$ cat config.mk
export PLATFORM = ihp-sg13g2
export DESIGN_NAME = keypad_entry
export DESIGN_NICKNAME = d
export VERILOG_FILES = /design/src/rtl/keypad_entry.sv
export SDC_FILE = /design/constraint.sdc
export NUM_CORES = 1
export LEC_CHECK = 0
export BUFFER_PORTS_ARGS = -buffer_cell sg13g2_buf_2
export CORE_UTILIZATION = 60
export DETAILED_ROUTE_END_ITERATION = 8
export GPL_ROUTABILITY_DRIVEN = 0
export PLACE_DENSITY = 0.83
export SLEW_MARGIN = 40
export SYNTH_ARGS = -nofsm -noshare
export SYNTH_HDL_FRONTEND = slang
export SYNTH_SLANG_ARGS = --single-unit
$ cat constraint.sdc
create_clock -name clk -period 3.85 [get_ports clk]
set_input_delay 0.5775 -clock clk [delete_from_list [all_inputs] [get_ports clk]]
set_output_delay 0.5775 -clock clk [all_outputs]
set_load 0.01 [all_outputs]
$ cat src/rtl/keypad_entry.sv
// Keypad entry conditioner: debounces raw decoder codes and builds a signed
// multi-digit value, emitting one-cycle data_valid / input_done / overflow pulses.
module keypad_entry #(
  parameter int         ELEM_WIDTH      = 12,
  parameter int         DEBOUNCE_CYCLES = 16,
  parameter logic [3:0] IDLE_CODE       = 4'hF
) (
  input  logic                  clk,
  input  logic                  rst,
  input  logic [3:0]            key_code,
  output logic [ELEM_WIDTH-1:0] data_out,
  output logic                  data_valid,
  output logic                  input_done,
  output logic [ELEM_WIDTH-2:0] entry_mag,
  output logic                  entry_neg,
  output logic [2:0]            digit_count,
  output logic                  overflow,
  output logic                  busy
);

  // state       | meaning
  // S_IDLE      | no key seen, waiting for a non-idle code
  // S_PRESS_CHK | candidate code must stay stable to be accepted
  // S_HELD      | press accepted, waiting for release (no auto-repeat)
  // S_REL_CHK   | idle code must stay stable to finish the release
  typedef enum logic [1:0] {S_IDLE, S_PRESS_CHK, S_HELD, S_REL_CHK} state_t;

  localparam int MW = ELEM_WIDTH - 1;
  localparam int SW = ELEM_WIDTH + 3;
  localparam int CW = $clog2(DEBOUNCE_CYCLES + 1);
  localparam logic [SW-1:0] MAG_MAX = SW'((1 << (ELEM_WIDTH - 1)) - 1);

  state_t                state_q;
  logic [3:0]            cand_q;
  logic [CW-1:0]         cnt_q;
  logic [MW-1:0]         mag_q;
  logic                  neg_q;
  logic [2:0]            count_q;
  logic [ELEM_WIDTH-1:0] data_out_q;
  logic                  dv_q, done_q, ovf_q;

  logic [CW-1:0]         cnt_d;
  logic                  stable_d;
  logic [SW-1:0]         digit_sum_d;
  logic                  digit_ok_d;
  logic [MW-1:0]         mag_bs_d;
  logic [ELEM_WIDTH-1:0] commit_d;

  assign cnt_d       = cnt_q + CW'(1);
  assign stable_d    = (cnt_d == CW'(DEBOUNCE_CYCLES));
  // mag*10 + d, widened so the range test cannot wrap
  assign digit_sum_d = (SW'(mag_q) << 3) + (SW'(mag_q) << 1) + SW'(cand_q);
  assign digit_ok_d  = (count_q != 3'd4) && (digit_sum_d <= MAG_MAX);
  assign mag_bs_d    = mag_q / MW'(10);
  assign commit_d    = neg_q ? (ELEM_WIDTH'(0) - {1'b0, mag_q}) : {1'b0, mag_q};

  always_ff @(posedge clk) begin
    if (rst) begin
      state_q    <= S_IDLE;
      cand_q     <= '0;
      cnt_q      <= '0;
      mag_q      <= '0;
      neg_q      <= 1'b0;
      count_q    <= '0;
      data_out_q <= '0;
      dv_q       <= 1'b0;
      done_q     <= 1'b0;
      ovf_q      <= 1'b0;
    end else begin
      dv_q   <= 1'b0;
      done_q <= 1'b0;
      ovf_q  <= 1'b0;
      case (state_q)
        S_IDLE: begin
          if (key_code != IDLE_CODE) begin
            cand_q  <= key_code;
            cnt_q   <= CW'(1);
            state_q <= S_PRESS_CHK;
          end
        end
        S_PRESS_CHK: begin
          if (key_code == cand_q) begin
            cnt_q <= cnt_d;
            if (stable_d) begin
              state_q <= S_HELD;
              case (cand_q)
                4'hA: begin
                  mag_q   <= '0;
                  neg_q   <= 1'b0;
                  count_q <= '0;
                end
                4'hB: neg_q <= ~neg_q;
                4'hC: begin
                  mag_q <= mag_bs_d;
                  if (count_q != 3'd0) count_q <= count_q - 3'd1;
                  if (count_q <= 3'd1) neg_q <= 1'b0;
                end
                4'hD: done_q <= 1'b1;
                4'hE: begin
                  data_out_q <= commit_d;
                  dv_q       <= 1'b1;
                  mag_q      <= '0;
                  neg_q      <= 1'b0;
                  count_q    <= '0;
                end
                default: begin
                  if (cand_q <= 4'd9) begin
                    if (digit_ok_d) begin
                      mag_q   <= digit_sum_d[MW-1:0];
                      count_q <= count_q + 3'd1;
                    end else begin
                      ovf_q <= 1'b1;
                    end
                  end
                end
              endcase
            end
          end else if (key_code == IDLE_CODE) begin
            state_q <= S_IDLE;
          end else begin
            cand_q <= key_code;
            cnt_q  <= CW'(1);
          end
        end
        S_HELD: begin
          if (key_code == IDLE_CODE) begin
            cnt_q   <= CW'(1);
            state_q <= S_REL_CHK;
          end
        end
        S_REL_CHK: begin
          if (key_code == IDLE_CODE) begin
            cnt_q <= cnt_d;
            if (stable_d) state_q <= S_IDLE;
          end else begin
            state_q <= S_HELD;
          end
        end
        default: state_q <= S_IDLE;
      endcase
    end
  end

  assign data_out    = data_out_q;
  assign data_valid  = dv_q;
  assign input_done  = done_q;
  assign overflow    = ovf_q;
  assign entry_mag   = mag_q;
  assign entry_neg   = neg_q;
  assign digit_count = count_q;
  assign busy        = (state_q != S_IDLE);

endmodule

==> impl_summary.md <==
Global route
The number of antenna violations at the first check in global routing is 0. The number of global-route vias before repair is 3658. For this run, the total global-route usage over all layers was measured as 0.0934. The pin count of the biggest net entering global routing is 9.

Summed over all layers, the global routing overflow is 0. The first-pass GRT wire length is 22.2 mm.

Routing
The average wire length per cell after detail routing is 21.5 µm. The final route contains 3866 vias. Wires add up to 13.4 mm. After detailed routing, the number of remaining DRC violations is 0.

The per-cell via count in the routed design is 6.23. The number of search-and-repair iterations in the first detailed-routing pass is 4. Once detail routing completed, the nets flagged for antenna violations numbered 0. The initial DRC count is 336.

Final layout
The repair_antennas step left the layout with diodes totalling 0. The number of nets in the layout is 622. Once layout is complete, the utilization of the core stands at 0.692. The leading cell type in the layout, fill and taps excluded is sg13g2_o21ai_1. Of the cells placed in the final design, the portion with a size suffix greater than 1 is 0.0853. The number of standard cells in the layout, taps in and fillers out is 621. The design area is 7490 µm². Compared with the post-synthesis result, the final layout area differs by 9.73%.

Leaving out fill and tap cells, the most frequent cells in the layout are sg13g2_o21ai_1, sg13g2_nor2_1, sg13g2_buf_1.

Power
The overall power is 0.811 mW. The share of total power dissipated in the clock network is 0.238. VDD sags by at most 1270 µV. The standby leakage power is 232 nW. The internal portion of the total power is 0.683 mW. The power density over cell area is 108 nW/µm². Of the total power, the share spent switching nets is 0.157.

The share of total power dissipated in sequential elements is 0.717. The share of total power dissipated in combinational logic is 0.046. In this run the power spent charging and discharging nets is 0.127 mW.

Clock network
In this run, CTS created clock tree buffers numbering 9. The number of clock sinks seen by CTS is 41. The clock latency on the worst-skew pair is 0.22 ns. The clock passes through at most 2 buffers. The post-CTS clock slew at the launch and capture registers of the worst setup and hold paths is 0.05 ns. In this run, post-CTS hold repair placed 0 buffers. Post-CTS repair changed the size of 0 cells.

The count of buffers added by post-CTS timing repair for setup is 0. TritonCTS built the clock tree. The H-tree was split into 3 levels. The library cell used as clock root buffer is sg13g2_buf_4.

Yosys
The mean area per synthesized cell is 12.9 µm². The cell count after synthesis came out at 528. The distinct cell type count after synthesis is 33.

The sequential cell area fraction in the yosys report is 0.294. The share of the synthesized area in compound gates (AO/OA/AOI/OAI) is 0.201. The netlist area before placement is 6820 µm². The share of synthesized area spent on multiplexers is 0.0346. Of the total synthesized cell area, the portion taken by AND, OR, NAND and NOR gates is 0.304. The count of warnings emitted by yosys is 1. After synthesis, the largest family of logic cells by area is simple AND/OR/NAND/NOR gates. The xor and xnor fraction of the mapped netlist area is 0.0766. Counting flops and latches in the post-synthesis netlist gives 41.

STA
Setup violations remaining at the end of the flow were counted as 0. Derived from the worst setup path, the maximum achievable clock frequency is 396 MHz. The final hold violation count is 0.

Hold is met by 0.310 ns. For the pin with the worst max-slew slack, the measured transition is 0.364 ns. The final critical delay including setup and external delays is 2.53 ns. The worst max-slew margin expressed relative to the limit is 0.855. Across the routed clock network, the largest skew measured is 0.00448 ns.

The number of max-fanout violations in the final report is 0. The number of pins with negative max-slew slack in the final report is 0. The portion of the clock cycle consumed by the worst path in the final layout is 0.656. Across all setup checks in the final design, the least slack found is 1.32 ns. Adding up every negative setup slack in the final design gives 0 ns.

Setup repair after global routing left no endpoint under its margin.

Place
The instance area after placement is 7320 µm². The worst setup slack after placement is 1.20 ns. After detailed placement, the design holds a cell count of 605.

The detailed-placement wirelength estimate is 10.8 mm. In this run the tool buffered the top-level ports with 36 buffer cells.

Critical path
For the worst setup path, the data arrival time is 2.63 ns. The category of the worst setup path capture point is a register. For the worst setup path, the data required time is 3.95 ns.

The highest fanout seen on the critical path is 8. STA classifies the critical path startpoint as a register. The critical path is of the register to register type.

Die
The floorplan has 27 rows. From bottom edge to top edge, the die measures 142 µm. For this configuration, the core starts out at a cell density of 0.630. The x dimension of the die is 142 µm. The flow inserted 0 tap cells. The floorplan step defined a die boundary enclosing 20100 µm².

The core footprint is 10800 µm². 37 I/O pins were placed.

Status
The run finished with clean final reports.

Worst hold path
The min-delay analysis places its worst path in the category register to register.

Run
The max-capacitance violation count is 0.
## cell usage after synthesis
cell,count,area (µm²)
sg13g2_mux2_1,13,236
sg13g2_nor4_2,2,43.5
sg13g2_nand3b_1,8,102
sg13g2_buf_2,7,63.5
sg13g2_or3_1,4,50.8
sg13g2_nand2b_1,20,181
sg13g2_buf_8,3,70.8
sg13g2_nor3_1,9,81.6
sg13g2_tiehi,1,7.26
sg13g2_a22oi_1,19,206
sg13g2_a221oi_1,14,203
sg13g2_or4_1,3,43.5
sg13g2_buf_4,4,58.1
sg13g2_nand2_1,49,356
sg13g2_a21o_1,6,76.2
sg13g2_and4_2,1,16.3
sg13g2_xor2_1,13,189
sg13g2_nor2_1,58,421
sg13g2_and2_1,11,99.8
sg13g2_dfrbpq_1,41,2010
sg13g2_and4_1,3,43.5
sg13g2_o21ai_1,61,553
sg13g2_nand3_1,13,118
sg13g2_a21oi_1,29,263
sg13g2_nor4_1,15,163
sg13g2_xnor2_1,23,334
sg13g2_nand4_1,5,54.4
sg13g2_or2_1,10,90.7
sg13g2_inv_1,16,87.1
sg13g2_buf_16,1,45.4
sg13g2_buf_1,38,276
sg13g2_a21oi_2,5,72.6
sg13g2_nor2b_1,23,209
## cells by family (layout without fill, tap and decap cells)
| family | Yosys count | count (layout) |
|---|---|---|
| multiplexers | 13 | 13 |
| buffers and inverters | 69 | 122 |
| AO/OA/AOI/OAI | 134 | 134 |
| XOR/XNOR | 36 | 36 |
| other | 1 | 41 |
| flip-flops | 41 | 41 |
| AND/OR/NAND/NOR | 234 | 234 |
## flip-flops by register name, summed over array words and instances, names as in the netlist
| name | cells |
|---|---|
| cand_q | 4 |
| overflow | 1 |
| entry_neg | 1 |
| cnt_q | 5 |
| input_done | 1 |
| digit_count | 3 |
| data_out | 12 |
| entry_mag | 11 |
| data_valid | 1 |
| state_q | 2 |
## critical path, stage by stage, from the launching register on
cell and delay, ns:
sg13g2_dfrbpq_1 0.21, sg13g2_buf_1 0.16, sg13g2_a21o_1 0.15, sg13g2_and4_2 0.21
sg13g2_nor4_1 0.08, sg13g2_or4_1 0.28, sg13g2_a221oi_1 0.26, sg13g2_a21oi_2 0.17
sg13g2_a21oi_2 0.18, sg13g2_buf_1 0.22, sg13g2_buf_1 0.22, sg13g2_mux2_1 0.20
sg13g2_nor2_1 0.05
## layer usage
metal	track usage	vias to the layer above	wire length, µm
Metal4	0	4	731
Metal5	0	-	38
Metal1	-	1997	-
Metal3	0.134	165	5470
Metal2	0.253	1700	7120
## cell type report
type,instances,area [µm²]
sequential,41,2010
clock buffer,9,131
tie,41,298
multi-input combinational,417,4210
timing repair buffer,90,719
fill,589,3340
inverter,16,87.1
clock inverter,7,38.1
## path summary, 6_finish.rpt
path              cells after the start  slack (ns)    startpoint            to
setup / recovery                     12        1.32  entry_mag[1]  entry_mag[3]
setup reg to reg                     12        1.32  entry_mag[1]  entry_mag[3]
hold reg to reg                       2        0.31      cnt_q[4]      cnt_q[4]
hold / removal                        2        0.31      cnt_q[4]      cnt_q[4]
## power groups by stage
stage / combinational [mW] / sequential, mW / clock [mW]
after global placement: 0.0354 / 0.588 / 0
final: 0.0371 / 0.581 / 0.193
after detailed placement: 0.0362 / 0.589 / 0
after CTS: 0.0364 / 0.581 / 0.198
after global routing: 0.0411 / 0.581 / 0.214
after floorplan: 0.0314 / 0.587 / 0
Note: power is estimated with default switching activity, not from simulation.
